## src/rtl/fma_norm_pkg.sv

```systemverilog
// Shared definitions for the FMA normalization pipeline.
//   calc_pre_w   : width of the adder output entering normalization
//   calc_out_w   : width of the normalized significand window (hidden bit + G/R/S room)
//   EXP_ZERO     : exponent value driven on zero results and on underflow clamp
//   exp_sat_max  : all-ones exponent used as the overflow clamp and threshold
package fma_norm_pkg;

  localparam int EXP_ZERO = 0;

  function automatic int calc_pre_w(input int sig_w);
    return 3 * (sig_w + 1) + 8;
  endfunction

  function automatic int calc_out_w(input int sig_w);
    return sig_w + 4;
  endfunction

  function automatic int exp_sat_max(input int exp_w);
    return (1 << exp_w) - 1;
  endfunction

endpackage

```

## src/rtl/norm_lead_corr.sv

```systemverilog
// Final leading-one fix-up after the coarse (LZA / alignment) shift.
// The coarse shift can leave the leading one up to 3 positions below the MSB;
// this block shifts it the remaining distance and decrements the exponent.
//   n1_i   : coarsely shifted value
//   exp1_i : exponent matching n1_i (signed)
//   n2_o   : MSB-aligned value (n1_i << corr)
//   exp2_o : exp1_i - corr (signed)
module norm_lead_corr
  import fma_norm_pkg::*;
#(
  parameter int PRE_W  = calc_pre_w(23),
  parameter int EXP_W2 = 10
) (
  input  logic [PRE_W-1:0]         n1_i,
  input  logic signed [EXP_W2-1:0] exp1_i,
  output logic [PRE_W-1:0]         n2_o,
  output logic signed [EXP_W2-1:0] exp2_o
);

  logic [1:0]                corr;
  logic signed [EXP_W2-1:0]  corr_s;

  always_comb begin
    corr = 2'd3;
    unique casez (n1_i[PRE_W-1 -: 3])
      3'b1??:  corr = 2'd0;
      3'b01?:  corr = 2'd1;
      3'b001:  corr = 2'd2;
      default: corr = 2'd3;
    endcase
    corr_s = {{(EXP_W2-2){1'b0}}, corr};
    n2_o   = n1_i << corr;
    exp2_o = exp1_i - corr_s;
  end

endmodule

```

## src/rtl/normalize_pipe.sv

```systemverilog
// Two-stage normalization pipeline for the FMA datapath.
// Stage 1 applies the coarse shift (alignment shift, or LZA shift when the
// alignment shift pushed the addend past the product window) and forms the
// provisional exponent. Stage 2 applies the final 0..3 bit leading-one
// correction, extracts the significand window and sticky bit, and clamps the
// exponent. Valid/ready handshake on both sides, 1 beat/cycle throughput.
// Ports:
//   clk, rst_n       : clock, asynchronous active-low reset
//   in_valid/ready   : input handshake
//   in_prenorm       : adder output before normalization
//   in_lza_shamt     : leading-zero-anticipator shift
//   in_shamt         : alignment shift
//   in_res_exp       : pre-normalization exponent
//   out_valid/ready  : output handshake
//   out_sig          : normalized significand, MSB-aligned
//   out_exp          : updated exponent (clamped)
//   out_exp_corr     : stage-1 result had a 0 MSB
//   out_sticky       : OR of bits below the out_sig window
//   out_zero         : input was exactly zero
//   out_uflow/oflow  : exponent clamped low / high
module normalize_pipe
  import fma_norm_pkg::*;
#(
  parameter  int SIG_WIDTH = 23,
  parameter  int EXP_WIDTH = 8,
  parameter  int SHAMT_W   = 6,
  localparam int PRE_W     = calc_pre_w(SIG_WIDTH),
  localparam int OUT_W     = calc_out_w(SIG_WIDTH)
) (
  input  logic                 clk,
  input  logic                 rst_n,
  input  logic                 in_valid,
  output logic                 in_ready,
  input  logic [PRE_W-1:0]     in_prenorm,
  input  logic [SHAMT_W-1:0]   in_lza_shamt,
  input  logic [SHAMT_W-1:0]   in_shamt,
  input  logic [EXP_WIDTH-1:0] in_res_exp,
  output logic                 out_valid,
  input  logic                 out_ready,
  output logic [OUT_W-1:0]     out_sig,
  output logic [EXP_WIDTH-1:0] out_exp,
  output logic                 out_exp_corr,
  output logic                 out_sticky,
  output logic                 out_zero,
  output logic                 out_uflow,
  output logic                 out_oflow
);

  localparam int EW2   = EXP_WIDTH + 2;
  // Must hold the largest LZA-path shift: (2^SHAMT_W - 1) + SIG_WIDTH + 3.
  localparam int SH1_W = $clog2((1 << SHAMT_W) + SIG_WIDTH + 3) + 1;

  localparam logic signed [EW2-1:0] EXP_MAX_S = EW2'(exp_sat_max(EXP_WIDTH));
  localparam logic signed [EW2-1:0] ONE_S     = 1;
  localparam logic signed [EW2-1:0] THREE_S   = 3;

  // Clamp the signed exponent into the biased range; returns {uflow, oflow, exp}.
  function automatic logic [EXP_WIDTH+1:0] sat_exp(input logic signed [EW2-1:0] e,
                                                  input logic zero);
    logic                 uf;
    logic                 of;
    logic [EXP_WIDTH-1:0] ev;
    uf = 1'b0;
    of = 1'b0;
    ev = e[EXP_WIDTH-1:0];
    if (zero) begin
      ev = EXP_WIDTH'(EXP_ZERO);
    end else if (e <= 0) begin
      uf = 1'b1;
      ev = EXP_WIDTH'(EXP_ZERO);
    end else if (e >= EXP_MAX_S) begin
      of = 1'b1;
      ev = '1;
    end
    return {uf, of, ev};
  endfunction

  // Handshake / stage-valid state
  logic rdy_en_q;
  logic vld_p1_q, vld_p1_d;
  logic vld_p2_q, vld_p2_d;
  logic acc_p1, adv_p2;

  // Stage-1 registers
  logic [PRE_W-1:0]      n_p1_q, n_p1_d;
  logic signed [EW2-1:0] exp_p1_q, exp_p1_d;
  logic                  zero_p1_q, zero_p1_d;

  // Stage-2 (output) registers
  logic [OUT_W-1:0]     sig_p2_q, sig_p2_d;
  logic [EXP_WIDTH-1:0] exp_p2_q, exp_p2_d;
  logic                 corr_p2_q, corr_p2_d;
  logic                 sticky_p2_q, sticky_p2_d;
  logic                 zero_p2_q, zero_p2_d;
  logic                 uflow_p2_q, uflow_p2_d;
  logic                 oflow_p2_q, oflow_p2_d;

  logic                  big;
  logic [SH1_W-1:0]      shift1;
  logic signed [EW2-1:0] res_s, lza_s;
  logic [PRE_W-1:0]      n2;
  logic signed [EW2-1:0] exp2;
  logic [EXP_WIDTH+1:0]  sat;

  // rdy_en_q holds in_ready low during reset and for the first cycle after it.
  assign in_ready = rdy_en_q & (~vld_p1_q | ~vld_p2_q | out_ready);
  assign acc_p1   = in_valid & in_ready;
  assign adv_p2   = vld_p1_q & (~vld_p2_q | out_ready);

  always_comb begin
    vld_p1_d = vld_p1_q;
    if (acc_p1)      vld_p1_d = 1'b1;
    else if (adv_p2) vld_p1_d = 1'b0;
    vld_p2_d = vld_p2_q;
    if (adv_p2)         vld_p2_d = 1'b1;
    else if (out_ready) vld_p2_d = 1'b0;
  end

  // ---- Stage 1: coarse shift and provisional exponent ----
  always_comb begin
    big       = (SH1_W'(in_shamt) >= SH1_W'(OUT_W));
    shift1    = big ? SH1_W'(in_lza_shamt) + SH1_W'(SIG_WIDTH + 3) : SH1_W'(in_shamt);
    res_s     = EW2'(in_res_exp);
    lza_s     = EW2'(in_lza_shamt);
    exp_p1_d  = big ? res_s - lza_s + THREE_S : res_s + ONE_S;
    n_p1_d    = in_prenorm << shift1;
    zero_p1_d = (in_prenorm == '0);
  end

  // ---- Stage 2: leading-one correction, window extraction, clamp ----
  norm_lead_corr #(
    .PRE_W  (PRE_W),
    .EXP_W2 (EW2)
  ) u_lead_corr (
    .n1_i   (n_p1_q),
    .exp1_i (exp_p1_q),
    .n2_o   (n2),
    .exp2_o (exp2)
  );

  always_comb begin
    sat         = sat_exp(exp2, zero_p1_q);
    sig_p2_d    = zero_p1_q ? '0 : n2[PRE_W-1 -: OUT_W];
    sticky_p2_d = zero_p1_q ? 1'b0 : |n2[PRE_W-OUT_W-1:0];
    corr_p2_d   = ~n_p1_q[PRE_W-1];
    zero_p2_d   = zero_p1_q;
    uflow_p2_d  = sat[EXP_WIDTH+1];
    oflow_p2_d  = sat[EXP_WIDTH];
    exp_p2_d    = sat[EXP_WIDTH-1:0];
  end

  always_ff @(posedge clk or negedge rst_n) begin
    if (!rst_n) begin
      rdy_en_q    <= 1'b0;
      vld_p1_q    <= 1'b0;
      vld_p2_q    <= 1'b0;
      n_p1_q      <= '0;
      exp_p1_q    <= '0;
      zero_p1_q   <= 1'b0;
      sig_p2_q    <= '0;
      exp_p2_q    <= '0;
      corr_p2_q   <= 1'b0;
      sticky_p2_q <= 1'b0;
      zero_p2_q   <= 1'b0;
      uflow_p2_q  <= 1'b0;
      oflow_p2_q  <= 1'b0;
    end else begin
      rdy_en_q <= 1'b1;
      vld_p1_q <= vld_p1_d;
      vld_p2_q <= vld_p2_d;
      if (acc_p1) begin
        n_p1_q    <= n_p1_d;
        exp_p1_q  <= exp_p1_d;
        zero_p1_q <= zero_p1_d;
      end
      if (adv_p2) begin
        sig_p2_q    <= sig_p2_d;
        exp_p2_q    <= exp_p2_d;
        corr_p2_q   <= corr_p2_d;
        sticky_p2_q <= sticky_p2_d;
        zero_p2_q   <= zero_p2_d;
        uflow_p2_q  <= uflow_p2_d;
        oflow_p2_q  <= oflow_p2_d;
      end
    end
  end

  assign out_valid    = vld_p2_q;
  assign out_sig      = sig_p2_q;
  assign out_exp      = exp_p2_q;
  assign out_exp_corr = corr_p2_q;
  assign out_sticky   = sticky_p2_q;
  assign out_zero     = zero_p2_q;
  assign out_uflow    = uflow_p2_q;
  assign out_oflow    = oflow_p2_q;

endmodule

```

## config.mk

```make
export PLATFORM = asap7
export DESIGN_NAME = normalize_pipe
export DESIGN_NICKNAME = d
export VERILOG_FILES = /design/src/rtl/fma_norm_pkg.sv /design/src/rtl/norm_lead_corr.sv /design/src/rtl/normalize_pipe.sv
export SDC_FILE = /design/constraint.sdc
export NUM_CORES = 1
export LEC_CHECK = 0
export BUFFER_PORTS_ARGS = -buffer_cell BUFx2_ASAP7_75t_R
export CORE_MARGIN = 1
export CORE_UTILIZATION = 36
export CORNER = WC
export CTS_CLUSTER_SIZE = 28
export DETAILED_ROUTE_END_ITERATION = 7
export GPL_TIMING_DRIVEN = 0
export PLACE_DENSITY_LB_ADDON = 0.08
export SLEW_MARGIN = 20
export SYNTH_ARGS = -nofsm -noshare
export SYNTH_HDL_FRONTEND = slang
export SYNTH_SLANG_ARGS = --single-unit
```

## constraint.sdc

```tcl
# times in ps, capacitances in fF
create_clock -name clk -period 1150 [get_ports clk]
set_clock_uncertainty 20 [all_clocks]
set_input_delay 172.5 -clock clk [delete_from_list [all_inputs] [get_ports clk]]
set_output_delay 172.5 -clock clk [all_outputs]
set_load 0.5 [all_outputs]
```

======== Word-level counts from Yosys, hierarchy flattened ========
Index checks and enable logic that the tools add are counted.
storage, ports and cells
  logic and storage cells ................. 55
  output and inout bits ................... 42
  bits of input ports ..................... 104
  flip-flop bits (word level) ............. 134
operators by class
  $lt $le $gt $ge ......................... 3
  eq/ne operators ......................... 2
  add/sub/neg operators ................... 5
  shift-type cells ........................ 2
  muxes and demuxes ....................... 17
  bitwise gates (word level) .............. 9
  reductions and logical operators ........ 4
operators with widths
  kind                                                                                number
  80-bit zero test                                                                    1
  80-bit by 2-bit << shifter with 80-bit output                                       1
  80-bit by 7-bit << shifter with 80-bit output                                       1
  53-bit OR reduction                                                                 1
  27-bit two-way mux                                                                  1
  8-bit two-way mux                                                                   3
  9-bit by 3-bit adder with 10-bit output (second input constant)                     1
  10-bit by 9-bit >= comparator with 1-bit output (second input constant)             1
  10-bit by 1-bit less-or-equal comparator with 1-bit output (second input constant)  1
  1-bit two-way mux                                                                   10
  10-bit two-way mux                                                                  1
  10-bit by 3-bit subtractor with 10-bit output                                       1
  8-bit by 1-bit adder with 9-bit output (second input constant)                      1
  8-bit by 6-bit subtractor with 9-bit output                                         1
  6-bit by 5-bit adder with 7-bit output (second input constant)                      1
  7-bit two-way mux                                                                   1
  6-bit by 5-bit >= comparator with 1-bit output (second input constant)              1
  2-bit one-hot mux with 3 select lines                                               1
  2-bit nonzero test                                                                  2
  1-bit bitwise AND                                                                   3
  3-bit by 1-bit == test with 1-bit output (second input constant)                    1
  1-bit inverter                                                                      3
  1-bit OR                                                                            3
  2-bit by 1-bit == test with 1-bit output (second input constant)                    1

======== Longest topological paths before layout ========
Gate-level depths: netlist of the first run.
  word-level depth ........................ 7
  mapped depth ............................ 16
  gate-level depth less buffers ........... 14

======== Cells and area by module ========
From an unflattened synthesis of the first run, not the netlist that was laid out.
unflattened totals
  cells, all modules ...................... 2087
  area, all modules ....................... 245.571 µm²
modules (own cells, without submodules)
  module          cells an instance  area an instance (µm²)  seq. area each (µm²)  instances
  normalize_pipe  1700               209.136                 50.797                1
  norm_lead_corr  387                36.435                  0.000                 1

======== Worst setup path after synthesis of the first run ========
No wires, ideal clock.
  path kind ............................... input -> register
  start point ............................. in in_lza_shamt[1]
  end point ............................... reg exp_p1_q[7]
  data arrival time ....................... 707.9 ps
  path slack .............................. 387.2 ps
  data required time ...................... 1095.1 ps
  stages on the path ...................... 12
  library setup time ...................... 34.9 ps
  path buffers ............................ 1
  cell sequence ........................... BUFx3 INVx1 MAJx2 MAJx2 MAJx2 FAx1 FAx1 AND2x2 OR4x1 AND2x2 XNOR2x2 AO21x1
on the way
  cells in the longest elaborated chain, start to end .. 3
ends and longest elaborated chain
  what                                         RTL line               text
  start, declared                              normalize_pipe.sv:35   input logic [SHAMT_W-1:0] in_lza_shamt,
  8-bit by 6-bit subtractor with 9-bit output  normalize_pipe.sv:125  exp_p1_d = big ? res_s - lza_s + THREE_S : res_s + ONE_S;
  9-bit by 3-bit adder with 10-bit output      normalize_pipe.sv:125
  10-bit two-way mux                           normalize_pipe.sv:125
  end signal, assigned                         normalize_pipe.sv:173  exp_p1_q <= exp_p1_d;
  end, declared                                normalize_pipe.sv:86   logic signed [EW2-1:0] exp_p1_q, exp_p1_d;
No other way between the ends.
A chain may end at the register's enable or synchronous reset.

======== Final worst setup path of the first run ========
  start point ............................. reg n_p1_q[79]
  end point ............................... reg exp_p2_q[7] (netlist: out_exp[7])
on the way
  cells in the longest elaborated chain, start to end .. 7
  elaborated cells on any way between the ends .. 9
  classes of those cells .................. 1 x add/sub; 2 x order compare; 2 x eq/ne; 4 x mux
ends and longest elaborated chain
  what                                                                                                  RTL line               text
  start, declared                                                                                       normalize_pipe.sv:85   logic [PRE_W-1:0] n_p1_q, n_p1_d;
  start signal, assigned                                                                                normalize_pipe.sv:172  n_p1_q <= n_p1_d;
  3-bit by 1-bit == test with 1-bit output or 2-bit by 1-bit == test with 1-bit output (tied branches)  norm_lead_corr.sv:25   unique casez (n1_i[PRE_W-1 -: 3])
  2-bit one-hot mux with 3 select lines *                                                               norm_lead_corr.sv:25
  10-bit by 3-bit subtractor with 10-bit output *                                                       norm_lead_corr.sv:33   exp2_o = exp1_i - corr_s;
  10-bit by 9-bit >= comparator with 1-bit output                                                       normalize_pipe.sv:71   end else if (e >= EXP_MAX_S) begin
  8-bit two-way mux                                                                                     normalize_pipe.sv:71
  8-bit two-way mux *                                                                                   normalize_pipe.sv:68   end else if (e <= 0) begin
  8-bit two-way mux *                                                                                   normalize_pipe.sv:66   if (zero) begin
  end signal, assigned                                                                                  normalize_pipe.sv:178  exp_p2_q <= exp_p2_d;
  end, declared                                                                                         normalize_pipe.sv:91   logic [EXP_WIDTH-1:0] exp_p2_q, exp_p2_d;
Mark *: on every way between the ends. The rest lies on a longest branch, timed or not.

==> impl_metrics.csv, run 1 <==
group,metric,value,unit
outcome,outcome,"complete, no violations",
clock_tree,clock_latency,119,ps
logic_synthesis,synth_area,214,sq um
layout,post-route-util,41.2,%
timing,fmax,1.19,GHz
logic_synthesis,yosysTopAreaCell,"DFFASRHQNx1",
timing,relSlewSlack,50.8,%
placement,dpl.hpwl,6650,microns
power,combPwrFrac,53.7,%
layout,nFillCells,3251,
placement,port_buffers,142,
timing,setup_slack,311,ps
floorplan,fp.dieW,26.4,microns
detailed_routing,drc,0,
detailed_routing,wire_per_inst,3.58,microns
power,swShare,40.1,%
power,pwr-share-clk,21.6,%
logic_synthesis,yosysMostFrequentCell,"INVx1",
layout,drive_gt1_share,34.8,%
power,p_leak,2390,nW
logic_synthesis,ys_seq_area_share,23.7,%
setup_path,cpMaxStageDelayCell,"DFFASRHQNx1",
placement,pre_cts_slack,260,ps
clock_tree,clk_path_buf_depth,2,
timing,setup_viol_count_final,0,
detailed_routing,routed_wl,8080,microns
clock_tree,cts.sink_count,134,
logic_synthesis,netlist_instances,1766,
setup_path,crit_fanout,10,
clock_tree,h-tree-depth,4,
setup_path,worst_path_largest_cell_delay,84,ps
setup_path,reg2reg_depth,14,
power,power_density,2700,nW/um^2
detailed_routing,postRouteAntennaNets,0,
floorplan,die-area,696,sq um
floorplan,ioPinCount,146,
setup_path,crit_cells,14,
global_route,grt_util_all_layers,13.5,%
clock_tree,cts_tree,"done",
setup_path,timing.rr.end,"out_exp[7]$_DFFE_PN0P_",
setup_path,path_cells,"BUFx2, NAND2x1, INVx1, BUFx2, FAx1, INVx1, AND3x1, XOR2x2, AND4x1, OAI21x1, AO32x1, NAND2x1, AO21x1, OAI21x1",
clock_tree,cts_hold_buffers,0,
setup_path,critical_path_buf_inv_count,4,
timing,rsz0062_at_grt,"false",
clock_tree,cts.repair.resized,0,
logic_synthesis,yosysTopAreaCellShare,23.7,%
min_path,worstHoldPathType,"input port to async pin",
power,switching_power,264,uW
global_route,grt_pass1_wl,11400,microns
setup_path,cp-end-kind,"flop",
floorplan,row_count,90,
global_route,gr-total-overflow,0,
timing,setup_tns,0,ps
layout,syn2layout_area_growth,13.8,%
floorplan,initial_utilization,36.2,%
power,seqPwrFrac,24.6,%
power,intPower,392,uW
timing,finalCritPeriodShare,72.9,%
setup_path,ff2ff_setup_slack,311,ps
detailed_routing,num_vias,20600,
setup_path,regToRegStartpoint,"n_p1_q[79]$_DFFE_PN0P_",
clock_tree,postCtsSetupBuffers,0,
setup_path,crit_required,1232,ps
logic_synthesis,synthTopCellsByArea,"DFFASRHQNx1 24%, AND4x1 7.1%, BUFx2 5.6%",
layout,diodes,0,
power,ir_drop,0.962,mV
global_route,grt_max_degree,49,
floorplan,die_y,26.4,microns
clock_tree,cts_buffers,17,
logic_synthesis,ys_ff_latch,134,
setup_path,crit_type,"flop to flop",
placement,globalplace.congestion,0.668,
logic_synthesis,syn-mean-instance-area,0.121,sq um
timing,finalCriticalPeriod,839,ps
setup_path,worstSetupStartpoint,"n_p1_q[79]$_DFFE_PN0P_",
logic_synthesis,yosysUniqueCellTypes,46,
detailed_routing,drt_iter0_drc,572,
detailed_routing,firstDrtPassIters,4,
timing,finalHoldViolCount,0,
clock_tree,root_buffer,"BUFx8",
layout,nets,2171,
logic_synthesis,dominantRegCellSynth,"DFFASRHQNx1",
setup_path,arrival,921,ps
global_route,grt_pass1_vias,17900,
logic_synthesis,synthTopCellsByCount,"166 x INVx1, 165 x BUFx2, 149 x AND4x1, 134 x DFFASRHQNx1, 121 x AO21x1",
setup_path,crit_family,"buffers and inverters",
detailed_routing,detail_route.vias_per_cell,9.14,
logic_synthesis,yosysWarningCount,1,
timing,report.final.slew_viol_count,0,
clock_tree,path_clk_slew,20,ps
logic_synthesis,async_flop_share,100,%
setup_path,setup.worst_path.end,"out_exp[7]$_DFFE_PN0P_",
setup_path,worstSetupStartpointType,"flop",
timing,tightestPinTransition,157,ps
flow_run,max_cap_viol_count,0,
floorplan,core,592,sq um
-- how the worst min path moves through the flow --
stage,startpoint,end,slack [ps]
2_1_floorplan,n_p1_q[40]$_DFFE_PN0P_,n_p1_q[40]$_DFFE_PN0P_,57
3_3_place_gp,n_p1_q[40]$_DFFE_PN0P_,n_p1_q[40]$_DFFE_PN0P_,61
3_5_place_dp,n_p1_q[15]$_DFFE_PN0P_,n_p1_q[15]$_DFFE_PN0P_,62
4_1_cts,rst_n,n_p1_q[26]$_DFFE_PN0P_,45
5_1_grt,rst_n,n_p1_q[26]$_DFFE_PN0P_,42
6_report,rst_n,n_p1_q[26]$_DFFE_PN0P_,43
-- sequential cells by signal, summed over array words and instances (netlist names), 8 cells and up --
register	count
out_exp	8
out_sig	27
exp_p1_q	10
n_p1_q	80
-- area by class of cell --
type | count | area [sq um] | share of cell area [%]
well taps | 180 | 5.25 | 2.15
plain buffers | 190 | 14.4 | 5.92
multi-input cells | 1275 | 142 | 58.1
clock inverters | 13 | 1.37 | 0.563
flip-flops and latches | 134 | 50.8 | 20.9
tie cells | 135 | 5.90 | 2.42
repair buffers | 144 | 11.3 | 4.65
inverters | 166 | 7.26 | 2.98
clock buffers | 19 | 5.72 | 2.35
-- power groups by stage --
| stage | clock, mW | sequential [mW] | combinational (mW) |
|---|---|---|---|
| floorplan | 0 | 0.158 | 0.270 |
| global placement | 0 | 0.164 | 0.348 |
| detailed placement | 0 | 0.164 | 0.350 |
| CTS | 0.144 | 0.162 | 0.350 |
| global route | 0.148 | 0.165 | 0.367 |
| finish | 0.142 | 0.162 | 0.354 |
-- logic make-up (layout without fill, tap and decap cells) --
kind of cell             count (synthesis)  in the layout  share of synthesized area, %
AND/OR/NAND/NOR                        640            640                          28.2
AO/OA/AOI/OAI                          598            598                          35.1
buffers and inverters                  356            532                          10.1
flip-flops                             134            134                          23.7
XOR/XNOR                                30             30                          2.25
adder cells (fa/ha/maj)                  7              7                         0.565
other                                    1            135                        0.0204
-- layout by cell type, fill, tap and decap left out, drive strengths merged, types with 41 or more instances in the layout --
cell type  synthesis  final
DFFASRHQN        134    134
NAND2             69     69
OR2               41     41
OAI22             61     61
BUF              190    353
OR4               52     52
AO21             121    121
AND4             149    149
OA21              56     56
OA211             44     44
OR3               99     99
TIEHI              1    135
AND3              76     76
OAI21             77     77
INV              166    178
AO32              47     47
AND2              96     96
-- stage by stage --
stage,instances,power [mW],hold slack [ps],cell area [sq um]
finish,2256,0.658,43.5,244
global route,2256,0.679,42.3,244
CTS,2256,0.656,44.9,244
detailed placement,2224,0.514,62.1,237
global placement,2222,0.512,61.1,236
floorplan,1900,0.428,57.0,220
-- metal layers --
layer | vias to the layer above | wire, microns | part of all wire (%) | GRT usage, %
M7 | - | 9 | 0.11 | 0.128
M4 | 248 | 807 | 10 | 3.28
M3 | 1698 | 4050 | 50 | 28.7
M1 | 7138 | - | - | -
M2 | 11500 | 2900 | 36 | 29.9
M5 | 4 | 311 | 3.8 | 3.53
M6 | 4 | 0 | 0 | 0
Power figures use the tool's default switching activity.
==> inputs of run 2 (changes only) <==
ABC_AREA = 1   (was not set)
clock period = 855 ps   (was 1150 ps; I/O delays follow)
==> impl_metrics.csv, run 2 <==
group,metric,value,unit
logic_synthesis,dominantRegCellSynth,"DFFASRHQNx1",
logic_synthesis,yosysUniqueCellTypes,37,
setup_path,arrival,847,ps
global_route,grt_util_all_layers,12.6,%
power,combPwrFrac,54.8,%
setup_path,cpMaxStageDelayCell,"DFFASRHQNx1",
logic_synthesis,async_flop_share,100,%
logic_synthesis,netlist_instances,1991,
logic_synthesis,synth_area,241,sq um
setup_path,cp-end-kind,"flop",
setup_path,crit_type,"flop to flop",
detailed_routing,detail_route.vias_per_cell,8.16,
power,seqPwrFrac,22.7,%
setup_path,cp_common_cell,"NOR2x1",
outcome,outcome,"complete, no violations",
timing,report.final.slew_viol_count,0,
placement,globalplace.congestion,0.638,
layout,syn2layout_area_growth,13.2,%
flow_run,max_cap_viol_count,0,
floorplan,fp.dieW,27.9,microns
clock_tree,clock_latency,116,ps
clock_tree,cts_buffers,17,
layout,largest_reg_flops,80,
logic_synthesis,yosysTopAreaCell,"OAI21x1",
layout,diodes,0,
detailed_routing,routed_wl,8060,microns
clock_tree,clk_path_buf_depth,2,
logic_synthesis,synthTopCellsByCount,"453 x OAI21x1, 364 x AOI21x1, 164 x INVx1, 134 x DFFASRHQNx1, 115 x AO21x1",
logic_synthesis,yosysWarningCount,1,
logic_synthesis,synthTopCellsByArea,"OAI21x1 22%, DFFASRHQNx1 21%, AOI21x1 18%",
clock_tree,cts.sink_count,134,
logic_synthesis,synthAdderAreaFrac,0.393,%
power,switching_power,379,uW
logic_synthesis,ys_ff_latch,134,
power,intPower,513,uW
floorplan,core,662,sq um
detailed_routing,num_vias,20800,
placement,dpl.hpwl,6890,microns
clock_tree,postCtsSetupBuffers,0,
detailed_routing,firstDrtPassIters,4,
timing,fmax,1.26,GHz
global_route,grt_pass1_vias,18300,
detailed_routing,postRouteAntennaNets,0,
floorplan,die_y,27.9,microns
logic_synthesis,ys_seq_area_share,21.1,%
timing,tightestPinTransition,166,ps
global_route,gr-total-overflow,0,
timing,finalCriticalPeriod,793,ps
detailed_routing,wire_per_inst,3.17,microns
power,swShare,42.3,%
layout,largest-register,"n_p1_q",
power,power_density,3280,nW/um^2
placement,port_buffers,144,
power,ir_drop,1.85,mV
logic_synthesis,synth_comb_area_leader,"compound AO/OA/AOI/OAI gates",
power,p_leak,2640,nW
logic_synthesis,yosysTopAreaCellShare,21.9,%
clock_tree,path_clk_slew,19,ps
logic_synthesis,yosysMostFrequentCell,"OAI21x1",
power,pwr-share-clk,22.6,%
logic_synthesis,yosys.area_share.xor_xnor,1.13,%
setup_path,path_cells,"INVx2, AO21x1, BUFx2, BUFx2, NOR2x1, FAx1, INVx1, NAND2x1, NOR2x1, AND3x1, NAND2x1, NOR2x1, NAND2x1, XOR2x2, OAI21x1, NOR2x1, INVx2, OAI22x1",
floorplan,die-area,778,sq um
logic_synthesis,synth_compound_area_share,50.4,%
detailed_routing,drc,0,
timing,relSlewSlack,48.0,%
detailed_routing,drt_iter0_drc,346,
timing,rsz0062_at_grt,"false",
layout,most-common-layout-cells,"453 x OAI21x1, 364 x AOI21x1, 256 x BUFx2, 162 x INVx1, 135 x TIEHIx1",
timing,finalHoldViolCount,0,
clock_tree,h-tree-depth,4,
timing,setup_viol_count_final,0,
clock_tree,root_buffer,"BUFx8",
clock_tree,cts_tree,"done",
global_route,grt_max_degree,60,
layout,nets,2399,
floorplan,ioPinCount,146,
power,power,894,uW
setup_path,worst_path_largest_cell_delay,98,ps
global_route,grt_pass1_wl,11700,microns
logic_synthesis,syn-mean-instance-area,0.121,sq um
timing,setup_tns,0,ps
floorplan,row_count,95,
layout,drive_gt1_share,20.8,%
floorplan,initial_utilization,36.4,%
layout,nFillCells,3666,
layout,final_common_cell,"OAI21x1",
setup_path,crit_required,908,ps
setup_path,crit_fanout,10,
timing,finalCritPeriodShare,92.8,%
setup_path,worstSetupStartpointType,"flop",
min_path,worstHoldPathType,"input port to flop",
logic_synthesis,synth-simple-area-share,16.9,%
run 2: cell types whose count changed after synthesis, sizes merged, moves of 31 or more:
cell,change
OR4,-35
OR2,-39
NOR2,+61
OR3,-54
NAND3,+32
AND2,-50
AOI21,+334
NAND2,+33
AND3,-41
OA211,-44
OA33,-31
AND4,-130
OAI21,+376
run 2: area by class of cell:
cell class	instances	area, sq um	share of cell area, %
plain buffers	193	17.1	6.27
clock buffers	28	7.04	2.58
clock inverters	4	0.335	0.123
inverters	165	7.28	2.66
multi-input cells	1498	166	60.8
flip-flops and latches	134	50.8	18.6
well taps	238	6.94	2.54
tie cells	135	5.90	2.16
repair buffers	147	11.5	4.23
run 2: cells by family after synthesis:
group | after synthesis
DFF | 134
and+or+nand+nor | 414
AOI/OAI and AO/OA | 1062
other | 1
adders and majority gates | 5
buffers and inverters | 358
xor gates and xnor gates | 17
run 2: path summary, 6_finish.rpt:
| path | start | end | slack [ps] | depth (start not counted) |
|---|---|---|---|---|
| worst max-delay path | n_p1_q[79]$_DFFE_PN0P_ | out_exp[5]$_DFFE_PN0P_ | 62 | 18 |
| worst min-delay path | out_ready | out_valid$_DFFE_PN0P_ | 10 | 2 |
| worst max register to register | n_p1_q[79]$_DFFE_PN0P_ | out_exp[5]$_DFFE_PN0P_ | 62 | 18 |
| worst min register to register | zero_p1_q$_DFFE_PN0P_ | zero_p1_q$_DFFE_PN0P_ | 63 | 1 |
| max in group asynchronous | rst_n | exp_p1_q[6]$_DFFE_PN0P_ | 608 | 4 |
| min in group asynchronous | rst_n | out_sig[16]$_DFFE_PN0P_ | 22 | 2 |
run 2: layer usage:
| metal | up-vias | share of wire (%) | track usage, % | wire [microns] |
|---|---|---|---|---|
| M3 | 1114 | 50 | 26.2 | 4060 |
| M5 | 2 | 2.1 | 2.20 | 173 |
| M6 | 0 | 0 | 0 | 0 |
| M7 | - | 0 | 0 | 0 |
| M2 | 12000 | 41 | 30.7 | 3300 |
| M4 | 130 | 6.5 | 1.68 | 522 |
| M1 | 7489 | - | - | - |
run 2: timing repair:
action                                  CTS  global route
endpoints found under the hold margin    21             0
hold buffers                              1             0
resized for setup                         0             2
endpoints found under the setup margin    0             7
run 2: worst max-delay path: cells and delay by family, from the launching register on:
kind | cells | cell delay (ps)
compound gates | 3 | 84
xor+xnor | 1 | 38
fa+ha+maj | 1 | 52
buf+inv | 5 | 208
flops | 1 | 98
simple gates | 8 | 248
run 2: power groups by stage:
stage | logic (mW) | clock network, mW | registers (mW)
after floorplan | 0.385 | 0 | 0.200
after global routing | 0.514 | 0.209 | 0.205
after global placement | 0.486 | 0 | 0.205
after CTS | 0.490 | 0.204 | 0.203
final | 0.490 | 0.202 | 0.203
after detailed placement | 0.489 | 0 | 0.205
run 2: per-stage QoR:
stage / utilization, % / setup WS, ps / std cells / instance area [sq um] / hold WS (ps)
floorplan: - / 106 / 2125 / 247 / 57.7
global placement: 40.0 / 23.8 / 2507 / 265 / 62.1
finish: 41.2 / 61.7 / 2542 / 273 / 10.3
detailed placement: 40.1 / 16.2 / 2509 / 266 / 63.3
global route: 41.2 / 13.9 / 2542 / 273 / 5.96
CTS: 41.2 / 11.0 / 2542 / 273 / 5.83
